File: src/rtl/tow_match_score.sv
// Tug-of-war score keeper: rope position, round wins, per-player scores and
// match completion for both players, with registered outputs throughout.
module tow_match_score #(
    parameter int POSITIONS     = 9,
    parameter int ROUNDS_TO_WIN = 3,
    parameter int HOLD_CYCLES   = 4,
    localparam int SCORE_W      = $clog2(ROUNDS_TO_WIN + 1)
) (
    input  logic                 clk,
    input  logic                 reset,
    input  logic                 idle,
    input  logic                 restart,
    input  logic                 push_l,
    input  logic                 push_r,
    output logic [POSITIONS-1:0] pattern,
    output logic [SCORE_W-1:0]   score_l,
    output logic [SCORE_W-1:0]   score_r,
    output logic                 round_win_l,
    output logic                 round_win_r,
    output logic                 match_win_l,
    output logic                 match_win_r
);

    localparam int POS_W = $clog2(POSITIONS);
    localparam int CNT_W = $clog2(HOLD_CYCLES + 1);

    localparam logic [POS_W-1:0]     POS_MAX    = POS_W'(POSITIONS - 1);
    localparam logic [POS_W-1:0]     POS_CENTRE = POS_W'((POSITIONS - 1) / 2);
    localparam logic [SCORE_W-1:0]   SCORE_MAX  = SCORE_W'(ROUNDS_TO_WIN);
    localparam logic [CNT_W-1:0]     HOLD_LOAD  = CNT_W'(HOLD_CYCLES);
    localparam logic [POSITIONS-1:0] PAT_ONE    = {{(POSITIONS - 1){1'b0}}, 1'b1};

    typedef enum logic [1:0] {
        ST_PLAY = 2'd0,
        ST_HOLD = 2'd1,
        ST_OVER = 2'd2
    } state_t;

    function automatic logic [POSITIONS-1:0] rope_leds(input logic [POS_W-1:0] pos,
                                                       input logic             over);
        if (over) begin
            return '1;
        end else begin
            return PAT_ONE << pos;
        end
    endfunction

    state_t               r_state,     w_state_nxt;
    logic [POS_W-1:0]     r_pos,       w_pos_nxt;
    logic [CNT_W-1:0]     r_hold_cnt,  w_hold_cnt_nxt;
    logic [SCORE_W-1:0]   r_score_l,   w_score_l_nxt;
    logic [SCORE_W-1:0]   r_score_r,   w_score_r_nxt;
    logic                 r_win_l,     w_win_l_nxt;
    logic                 r_win_r,     w_win_r_nxt;
    logic                 r_match_l,   w_match_l_nxt;
    logic                 r_match_r,   w_match_r_nxt;
    logic [POSITIONS-1:0] r_pattern,   w_pattern_nxt;
    logic                 w_push_l_only;
    logic                 w_push_r_only;

    assign w_push_l_only = push_l & ~push_r;
    assign w_push_r_only = push_r & ~push_l;

    // Next-state logic: restart beats idle, idle freezes everything but the win pulses.
    always_comb begin
        w_state_nxt    = r_state;
        w_pos_nxt      = r_pos;
        w_hold_cnt_nxt = r_hold_cnt;
        w_score_l_nxt  = r_score_l;
        w_score_r_nxt  = r_score_r;
        w_win_l_nxt    = 1'b0;
        w_win_r_nxt    = 1'b0;

        if (restart) begin
            w_state_nxt    = ST_PLAY;
            w_pos_nxt      = POS_CENTRE;
            w_hold_cnt_nxt = CNT_W'(0);
            w_score_l_nxt  = SCORE_W'(0);
            w_score_r_nxt  = SCORE_W'(0);
        end else if (idle) begin
            w_state_nxt = r_state;
        end else begin
            case (r_state)
                ST_PLAY: begin
                    if (w_push_l_only) begin
                        if (r_pos == POS_MAX) begin
                            // Saturating increment keeps the score inside its legal range.
                            if (r_score_l != SCORE_MAX) begin
                                w_score_l_nxt = r_score_l + SCORE_W'(1);
                            end else begin
                                w_score_l_nxt = r_score_l;
                            end
                            w_win_l_nxt = 1'b1;
                            if (w_score_l_nxt == SCORE_MAX) begin
                                w_state_nxt = ST_OVER;
                            end else begin
                                w_state_nxt    = ST_HOLD;
                                w_hold_cnt_nxt = HOLD_LOAD;
                            end
                        end else begin
                            w_pos_nxt = r_pos + POS_W'(1);
                        end
                    end else if (w_push_r_only) begin
                        if (r_pos == POS_W'(0)) begin
                            if (r_score_r != SCORE_MAX) begin
                                w_score_r_nxt = r_score_r + SCORE_W'(1);
                            end else begin
                                w_score_r_nxt = r_score_r;
                            end
                            w_win_r_nxt = 1'b1;
                            if (w_score_r_nxt == SCORE_MAX) begin
                                w_state_nxt = ST_OVER;
                            end else begin
                                w_state_nxt    = ST_HOLD;
                                w_hold_cnt_nxt = HOLD_LOAD;
                            end
                        end else begin
                            w_pos_nxt = r_pos - POS_W'(1);
                        end
                    end else begin
                        w_pos_nxt = r_pos;
                    end
                end
                ST_HOLD: begin
                    // The last hold cycle recentres the rope on the same edge it expires.
                    if (r_hold_cnt <= CNT_W'(1)) begin
                        w_hold_cnt_nxt = CNT_W'(0);
                        w_pos_nxt      = POS_CENTRE;
                        w_state_nxt    = ST_PLAY;
                    end else begin
                        w_hold_cnt_nxt = r_hold_cnt - CNT_W'(1);
                    end
                end
                ST_OVER: begin
                    w_state_nxt = ST_OVER;
                end
                default: begin
                    w_state_nxt    = ST_PLAY;
                    w_pos_nxt      = POS_CENTRE;
                    w_hold_cnt_nxt = CNT_W'(0);
                end
            endcase
        end
    end

    // Output decode from next-state values so every output is a flop.
    always_comb begin
        w_pattern_nxt = rope_leds(w_pos_nxt, (w_state_nxt == ST_OVER));
        w_match_l_nxt = (w_state_nxt == ST_OVER) && (w_score_l_nxt == SCORE_MAX);
        w_match_r_nxt = (w_state_nxt == ST_OVER) && (w_score_r_nxt == SCORE_MAX)
                        && (w_score_l_nxt != SCORE_MAX);
    end

    // State and output registers with asynchronous active-low reset.
    always_ff @(posedge clk or negedge reset) begin
        if (!reset) begin
            r_state    <= ST_PLAY;
            r_pos      <= POS_CENTRE;
            r_hold_cnt <= CNT_W'(0);
            r_score_l  <= SCORE_W'(0);
            r_score_r  <= SCORE_W'(0);
            r_win_l    <= 1'b0;
            r_win_r    <= 1'b0;
            r_match_l  <= 1'b0;
            r_match_r  <= 1'b0;
            r_pattern  <= PAT_ONE << POS_CENTRE;
        end else begin
            r_state    <= w_state_nxt;
            r_pos      <= w_pos_nxt;
            r_hold_cnt <= w_hold_cnt_nxt;
            r_score_l  <= w_score_l_nxt;
            r_score_r  <= w_score_r_nxt;
            r_win_l    <= w_win_l_nxt;
            r_win_r    <= w_win_r_nxt;
            r_match_l  <= w_match_l_nxt;
            r_match_r  <= w_match_r_nxt;
            r_pattern  <= w_pattern_nxt;
        end
    end

    assign pattern     = r_pattern;
    assign score_l     = r_score_l;
    assign score_r     = r_score_r;
    assign round_win_l = r_win_l;
    assign round_win_r = r_win_r;
    assign match_win_l = r_match_l;
    assign match_win_r = r_match_r;

endmodule

File: config.mk
export PLATFORM = asap7
export DESIGN_NAME = tow_match_score
export DESIGN_NICKNAME = d
export VERILOG_FILES = /design/src/rtl/tow_match_score.sv
export SDC_FILE = /design/constraint.sdc
export NUM_CORES = 1
export LEC_CHECK = 0
export BUFFER_PORTS_ARGS = -buffer_cell BUFx2_ASAP7_75t_R
export CAP_MARGIN = 0
export CORE_MARGIN = 3
export CORE_UTILIZATION = 60
export CORNER = BC
export DETAILED_ROUTE_END_ITERATION = 8
export GPL_ROUTABILITY_DRIVEN = 1
export PLACE_DENSITY = 0.82
export SLEW_MARGIN = 20
export SYNTH_ARGS = -nofsm -noshare
export SYNTH_HDL_FRONTEND = slang
export SYNTH_SLANG_ARGS = --single-unit
File: constraint.sdc
# times in ps, capacitances in fF
create_clock -name clk -period 660 [get_ports clk]
set_clock_uncertainty 5 [all_clocks]
set_input_delay 33 -clock clk [delete_from_list [all_inputs] [get_ports clk]]
set_output_delay 33 -clock clk [all_outputs]
set_load 2 [all_outputs]
==> reports/results.txt, run 1 <==
Final wirelength: 483 um
Maxcap violations: 0
All-Layer GR Usage: 0.0369
Die Y: 12.4 um
Delay-heaviest family, CP: simple AND/OR/NAND/NOR gates
Compound-gate portion of the synthesized area: 0.250
# fillers: 218
CP max FO: 11
Adder-Cell Fraction of Synth Area: 0
Maximum clock path buffer count: 2
FF/Latch Area: 9.86 sq um
Simple-Gate Fraction of Synth Area: 0.229
Main combinational cell family by area after synthesis: compound AO/OA/AOI/OAI gates
Final Max Tran Viols: 0
Routed Antenna Nets: 0
Cts bufs inserted: 3
Num ports: 23
Type of the tightest min-delay check: input port to register
Most common cell after layout, fill and taps aside: INVx1
Drt pass-1 iters: 4
Top cell type by total area after synthesis: DFFASRHQNx1
Share of the synthesized area in the top cell type: 0.401
F_max: 3740 MHz
Outcome: completed
Number of vias per cell: 6.92
Post-synthesis sequential area ratio: 0.401
Avg Synthesized Cell Area: 0.135 sq um
Leakage: 13.0 nW
Iter 0 DRT Violations: 38
Synth Flop Type: DFFASRHQNx1
Power per cell area: 3200 nW/um^2
# clock sinks: 26
Avg WL per Cell: 1.83 um
Fin. Hold Viols: 0
TNS Setup: 0 ps
GRT overflow: 0
First-pass GRT wire length: 755 um
Required @ worst endpoint: 679 ps
Most area-consuming cells after synthesis: DFFASRHQNx1 40%, AO21x1 7.5%, INVx1 5.3%
Worst stage delay on the critical path: 77 ps
FF+latch count, synth: 26
Worst path bufs/invs: 0
Total Power: 0.0887 mW
RSZ-0062 raised after global routing: false
DR WL M3: 237 um
Gp weighted congestion: 0.512
M2 Wirelength: 168 um
Crit path capture type: register
Setup crit start kind: register
Reg clk slew, reported paths: 30 ps
Diodes inserted: 0
Crit Path Class: register to register
Core box area: 37.8 sq um
Relative slew margins: 0.729
Synth cell types: 40
H-tree depth: 1
Multi-input gate area: 12.1 sq um
Top Metal Used: M5
Via count: 1,826
HPWL after DPL: 378 um
XOR/XNOR Fraction of Synth Area: 0.0131
Area growth from synthesis to layout: 12.9%
Worst-Skew Late Latency: 36 ps
Most frequent cells in the layout: 30 x INVx1, 26 x BUFx2, 26 x DFFASRHQNx1, 26 x TIEHIx1, 21 x AO21x1
Clk root buf: BUFx2
Worst path cell trace: AND2x4 -> AND5x2 -> AO221x1 -> AOI221x1 -> NOR2x1 -> AND3x2
DRC errors left: 0
Initial core utilization: 0.649
Final setup vio count: 0
Largest net degree at the start of global routing: 27
Ratio of cells with drive above 1 in the final layout: 0.245
Die width: 12.4 um
Routed wl M4: 68 um
Post-synthesis cell area: 24.6 sq um
Vias in the first global route: 1,568
Arrival time worst endpoint: 287 ps
CTS resizes: 0
Postcts setup bufs: 0
Warning count from the yosys run: 1
# rows: 22
Post-route minimum period: 267 ps
Measured slew at the worst slew-check pin: 86.7 ps
Maximum VDD drop: 1290 uV
CTS tree: done
Die ar.: 154 sq um
Ys async rst share: 1.00
Hold-fix buffers at CTS: 0
Final nets: 228
Slowest-stage cell, CP: DFFASRHQNx1
Port bufs: 22
Post-Synthesis Cells: 182
Post-route clock period utilization: 0.405
## report_power, final
| group | internal, mW | switching [mW] |
|---|---|---|
| logic | 0.0106 | 0.0151 |
| clock network | 0.00626 | 0.0164 |
| registers | 0.0374 | 0.00299 |
## final cells by class
type                    instances  share of cell area
inverters                      32              0.0531
flip-flops and latches         26               0.355
repair buffers                 23              0.0605
clock buffers                   3             0.00789
multi-input cells             110               0.436
well taps                      44              0.0463
tie cells                      26              0.0410
## flip-flops by register name (all words and copies together) (netlist names)
register     flops
match_win_r      1
r_hold_cnt       3
round_win_r      1
r_pos            4
r_state          2
score_l          2
match_win_l      1
round_win_l      1
score_r          2
pattern          9
## per-stage QoR
step	area (sq um)	std cells	util	setup slack, ps	hold slack [ps]
floorplan	25.7	207	-	444	2.21
global placement	27.4	260	0.725	405	40.5
detailed placement	27.4	260	0.725	399	40.7
CTS	27.7	263	0.731	395	0.583
global route	27.7	264	0.733	387	8.22
finish	27.7	264	0.733	393	7.52
## layer usage
metal,vias up,track usage
M7,-,0
M6,0,0
M5,0,0.00691
M4,17,0.0154
M3,148,0.0752
M2,986,0.0810
M1,675,-
## synthesized netlist by cell type, types with 2 or more instances
cell         count
AO221x1          4
AO21x1          21
AOI221x1         2
INVx1           30
OAI21x1          3
AOI21x1          4
BUFx6f           2
OR3x1            3
AND3x1          11
NOR2x1           7
OAI22x1          2
NAND2x1         10
AND2x2           6
AND4x1           2
OR4x1            5
DFFASRHQNx1     26
OA211x2          3
NAND3x1          2
BUFx2           10
XOR2x2           2
AND5x1           2
OA22x2           2
OA21x2           5
AOI211x1         2
## path summary, 6_finish.rpt
kind,startpoint,to,slack (ps),depth (start not counted)
worst max-delay path,r_pos[0],match_win_l,393,6
worst min-delay path,restart,r_hold_cnt[0],8,2
worst max register to register,r_pos[0],match_win_l,393,6
worst min register to register,score_r[1],score_r[0],42,1
max in group asynchronous,reset,pattern[4],597,2
min in group asynchronous,reset,pattern[3],11,2
## worst register-to-register path: stages (launching register included)
cell and delay [ps]:
DFFASRHQNx1 77, AND2x4 28, AND5x2 38, AO221x1 26
AOI221x1 20, NOR2x1 33, AND3x2 28
## logic make-up (layout without fill, tap and decap cells)
kind of cell	after synthesis	count (layout)
other	1	26
AOI/OAI and AO/OA	52	52
xor gates and xnor gates	2	2
DFF	26	26
buffers and inverters	45	58
and+or+nand+nor	56	56
Power figures use the tool's default switching activity.
==> run 2: changes to the inputs <==
Settings changed: CORE_UTILIZATION 60 to 52, PLACE_DENSITY 0.82 to 0.76.
Clock period 660 ps to 230 ps, I/O delays scaled along.
==> run 2 against run 1 <==
First-iteration DRC count is 29% higher. Critical path type unchanged. Sequential power rose to 2.7 times the previous value. Highest routed layer unchanged. Sequential cell count unchanged.
==> reports/results.txt, run 2 (same netlist as run 1, synthesis figures left out) <==
Fin. Hold Viols: 0 (unchanged)
Arrival time worst endpoint: 251 ps (-36 ps)
Drt pass-1 iters: 2 (-2)
CTS tree: done
Die width: 12.9 um (+3.8%)
Largest net degree at the start of global routing: 26 (-3.7%)
Core box area: 44.1 sq um (+16%)
Final Util: 0.668 (-0.0643)
Worst path bufs/invs: 1 (+1)
Dpl cells: 273 (+5.0%)
Port bufs: 22 (unchanged)
Most used routing layer in global routing: M2
Slowest-stage cell, CP: DFFASRHQNx1
Placed Area: 28.3 sq um (+3.3%)
Maximum clock path buffer count: 2 (unchanged)
Die Y: 12.9 um (+3.8%)
Max reg flops: 9 (unchanged)
Final setup vio count: 0 (unchanged)
Clk root buf: BUFx2
Final wirelength: 505 um (+4.6%)
Final WS setup: 10.1 ps (-383 ps)
First-pass GRT wire length: 800 um (+6.0%)
Post-route clock period utilization: 0.956 (+0.551)
H-tree depth: 1 (unchanged)
Crit path capture type: register
# clock sinks: 26 (unchanged)
TNS Setup: 0 ps (unchanged)
M3 Use GR: 0.0735 (-0.00171)
Worst stage delay on the critical path: 51 ps (-26 ps)
Most frequent cells in the layout: 34 x BUFx2, 30 x INVx1, 26 x DFFASRHQNx1, 26 x TIEHIx1, 21 x AO21x1
Post-placement worst setup slack: 14.1 ps (-385 ps)
Ratio of cells with drive above 1 in the final layout: 0.308 (+0.0629)
Number of vias per cell: 6.29 (-9.0%)
Maximum VDD drop: 2640 uV (+100%)
DRC errors left: 0 (unchanged)
Required @ worst endpoint: 261 ps (-418 ps)
Iter 0 DRT Violations: 49 (+29%)
Power per cell area: 9140 nW/um^2 (+190%)
Final nets: 247 (+8.3%)
WHS: 4.59 ps (-2.93 ps)
RSZ-0062 raised after global routing: false
Gp weighted congestion: 0.508 (-0.84%)
Post-route minimum period: 220 ps (-47.4 ps)
Initial core utilization: 0.557 (-0.0919)
Most common cell after layout, fill and taps aside: BUFx2
Leakage: 14.6 nW (+13%)
Worst-Skew Late Latency: 38 ps (+2 ps)
Cts bufs inserted: 3 (unchanged)
Vias in the first global route: 1,669 (+6.4%)
Reg clk slew, reported paths: 33 ps (+3 ps)
Setup crit start kind: register
HPWL after DPL: 406 um (+7.7%)
Type of the tightest min-delay check: input port to async pin
Area growth from synthesis to layout: 19.9%
Worst path cell trace: BUFx3 -> NOR3x1 -> AND3x1 -> OR4x1 -> OA211x2 -> OA22x2 -> AO21x1
Num ports: 23 (unchanged)
Measured slew at the worst slew-check pin: 80.2 ps (-6.47 ps)
Maxcap violations: 0 (unchanged)
GRT overflow: 0 (unchanged)
All-Layer GR Usage: 0.0369 (-0.0000493)
Post-route cell area: 29.5 sq um (+6.3%)
Outcome: completed
Diodes inserted: 0 (unchanged)
F_max: 4550 MHz (+22%)
Total Power: 0.269 mW (+200%)
CP max FO: 10 (-1)
Relative slew margins: 0.749 (+0.0202)
Crit Path Class: register to register
Routed Antenna Nets: 0 (unchanged)
Final Max Tran Viols: 0 (unchanged)
M2 Usage GRT: 0.0808 (-0.000137)
Die ar.: 166 sq um (+7.8%)
Grt M4 use: 0.0135 (-0.00197)
# rows: 24 (+9.1%)
Avg WL per Cell: 1.75 um (-4.2%)
Via count: 1,812 (-0.77%)
Final cell count without fillers: 288 (+9.1%)
Delay-heaviest family, CP: compound AO/OA/AOI/OAI gates
==> run 2: cell count changes in the layout (fill, tap and decap cells not counted), sizes merged <==
cell | previous run | this run
INV | 32 | 33
BUF | 26 | 45
==> run 2: timing repair <==
item / 4_1_cts / 5_1_grt
hold buffers: 9 / 0
setup buffers: 0 / 2
setup endpoints to repair: 0 / 4
resized for setup: 0 / 0
endpoints found under the hold margin: 31 / 0
==> run 2: path summary, 6_finish.rpt <==
path	startpoint	to	slack [ps]	depth (start not counted)
max reg2reg	r_pos[0]	pattern[7]	10	7
min	reset	r_pos[2]	5	5
max in group asynchronous	reset	pattern[4]	160	5
min reg2reg	score_r[1]	score_r[0]	41	1
max	r_pos[0]	pattern[7]	10	7
min in group clk	idle	r_hold_cnt[0]	8	4
==> run 2: layout make-up <==
class / count / area (sq um)
Multi-Input combinational cell: 110 / 12.1
Clock inverter: 1 / 0.0729
Timing Repair Buffer: 42 / 3.22
Inverter: 32 / 1.47
Clock buffer: 3 / 0.219
Tap cell: 48 / 1.40
Fill cell: 246 / 14.6
Tie cell: 26 / 1.14
Sequential cell: 26 / 9.86
==> run 2: worst min-delay path, cell delays in order <==
cell	delay, ps
BUFx2	10
BUFx2	11
BUFx2	11
BUFx2	12
BUFx2	14
==> run 2: per-layer routing <==
metal	up-vias	routed length, um	part of all wire
M1	714	-	-
M2	980	189	0.37
M3	102	245	0.49
M4	16	55	0.11
M5	0	14	0.028
M6	0	0	0
M7	-	0	0
==> run 2: power breakdown <==
group          internal, mW  total (mW)  switching (mW)
logic                0.0354      0.0856          0.0501
registers             0.107       0.110         0.00301
clock network        0.0206      0.0732          0.0526
==> run 3: changes to the inputs <==
Settings changed: CORE_UTILIZATION 52 to 55, PLACE_DENSITY 0.76 to 0.77.
Clock period 230 ps to 250 ps, I/O delays scaled along.
==> run 3 against run 2 <==
Combinational power is 9.1% lower. Final cell count shrank 2.8%. Fmax is 7.8% lower. Sequential cell count is the same. Worst hold slack gained 2.5 ps. Critical endpoint is now match_win_l. Highest routed layer unchanged.
==> reports/results.txt, run 3 (same netlist as run 1, synthesis figures left out) <==
Outcome: completed
Type of the tightest min-delay check: input port to async pin
F_max: 4190 MHz (-7.8%)
Initial core utilization: 0.596 (+0.0384)
DR WL M3: 265 um (+8.2%)
Drt pass-1 iters: 4 (+2)
Final wirelength: 511 um (+1.2%)
Vias in the first global route: 1,648 (-1.3%)
M2 Wirelength: 182 um (-3.7%)
# clock sinks: 26 (unchanged)
Reg power frac: 0.390 (-0.020)
HPWL after DPL: 393 um (-3.4%)
Setup crit start kind: register
Final cell count without fillers: 280 (-2.8%)
Power per cell area: 9000 nW/um^2 (-1.5%)
Ratio of cells with drive above 1 in the final layout: 0.291 (-0.0177)
Die ar.: 161 sq um (-2.9%)
Worst-Skew Late Latency: 37 ps (about the same)
Core box area: 41.2 sq um (-6.4%)
H-tree depth: 1 (unchanged)
Final Max Tran Viols: 0 (unchanged)
Crit Path Class: register to register
Clock power frac: 0.311 (+0.039)
First-pass GRT wire length: 811 um (+1.4%)
Avg WL per Cell: 1.83 um (+4.1%)
Largest net degree at the start of global routing: 25 (-3.8%)
DRC errors left: 0 (unchanged)
Measured slew at the worst slew-check pin: 76.6 ps (-3.60 ps)
Die Y: 12.7 um (-1.5%)
WHS: 7.08 ps (+2.49 ps)
Routed wl M4: 57 um (+3.6%)
CTS resizes: 0 (unchanged)
GRT overflow: 0 (unchanged)
Reg clk slew, reported paths: 31 ps (-2 ps)
Most common cell after layout, fill and taps aside: BUFx2
Cts bufs inserted: 3 (unchanged)
Routed Antenna Nets: 0 (unchanged)
Iter 0 DRT Violations: 57 (+16%)
Num ports: 23 (unchanged)
RSZ-0062 raised after global routing: false
# rows: 23 (-4.2%)
Most frequent cells in the layout: 34 x BUFx2, 30 x INVx1, 26 x DFFASRHQNx1, 26 x TIEHIx1, 21 x AO21x1
Final nets: 241 (-2.4%)
Final Util: 0.703 (+0.0344)
Maxcap violations: 0 (unchanged)
Area growth from synthesis to layout: 18.0%
# fillers: 228 (-7.3%)
Required @ worst endpoint: 270 ps (+9 ps)
Internal power: 0.165 mW (+1.0%)
Clk root buf: BUFx2
Top Metal Used: M5
CTS tree: done
Dpl cells: 267 (-2.2%)
Gate power share: 0.298 (-0.020)
Relative slew margins: 0.761 (+0.0113)
Via count: 1,849 (+2.0%)
CP max FO: 11 (+1)
Fin. Hold Viols: 0 (unchanged)
Maximum clock path buffer count: 2 (unchanged)
Crit path capture type: register
Gp weighted congestion: 0.525 (+3.4%)
Final setup vio count: 0 (unchanged)
All-Layer GR Usage: 0.0377 (+0.000883)
Post-route minimum period: 238 ps (+18.6 ps)
Switching power total: 0.0957 mW (-9.5%)
Leakage: 14.0 nW (-4.3%)
Sw Ratio: 0.367 (-0.0258)
Max reg flops: 9 (unchanged)
TNS Setup: 0 ps (unchanged)
Port bufs: 22 (unchanged)
Maximum VDD drop: 3600 uV (+37%)
Die width: 12.7 um (-1.5%)
Arrival time worst endpoint: 258 ps (+8 ps)
Post-route clock period utilization: 0.954 (-0.00216)
Number of vias per cell: 6.60 (+5.0%)
Diodes inserted: 0 (unchanged)
-- run 3: cell types whose count changed in the layout (fill, tap and decap cells not counted) --
cell,delta
BUFx3,-6
BUFx8,+1
INVx3,-1
-- run 3: power by group through the flow --
stage	clock [mW]	combinational [mW]	sequential, mW
detailed placement	0	0.0747	0.105
finish	0.0812	0.0778	0.102
global placement	0	0.0736	0.105
floorplan	0	0.0626	0.104
CTS	0.0826	0.0777	0.102
global route	0.0879	0.0813	0.102
-- run 3: worst paths after layout --
path | slack [ps] | endpoint | cells past startpoint | startpoint
setup / recovery | 12 | match_win_l | 6 | r_pos[3]
hold / removal | 7 | r_pos[2] | 5 | reset
setup reg to reg | 12 | match_win_l | 6 | r_pos[3]
hold reg to reg | 41 | score_r[0] | 1 | score_r[1]
max in group asynchronous | 196 | score_r[1] | 5 | reset
min in group clk | 9 | round_win_r | 3 | push_r
-- run 3: critical path, cell delays in order (launching register included) --
cell         delay, ps
DFFASRHQNx1         58
INVx1               19
AND5x2              39
AO221x1             25
AOI221x1            20
NOR2x1              33
AND3x2              27
-- run 3: layer usage --
layer  track usage  up-vias
M5         0.00521        0
M1               -      702
M4          0.0132       14
M7               0        -
M2          0.0808      999
M3          0.0814      134
M6               0        0
-- run 3: area by class of cell --
type                    instances  area, sq um  area share
tie cells                      26         1.14      0.0392
well taps                      46         1.34      0.0463
repair buffers                 36         2.70      0.0931
multi-input cells             110         12.1       0.417
inverters                      32         1.47      0.0508
flip-flops and latches         26         9.86       0.340
clock buffers                   4        0.394      0.0136
-- run 3: metrics by stage --
stage	cell area, sq um	total power, mW	setup slack, ps
floorplan	25.7	0.167	34.5
global placement	27.9	0.179	22.2
detailed placement	27.9	0.180	17.4
CTS	29.0	0.262	13.0
global route	29.0	0.271	4.34
finish	29.0	0.261	11.6
-- run 3: repair_timing --
| action | in CTS | in global routing |
|---|---|---|
| hold buffers | 9 | 0 |
| hold endpoints to repair | 30 | 0 |
| setup buffers | 0 | 0 |
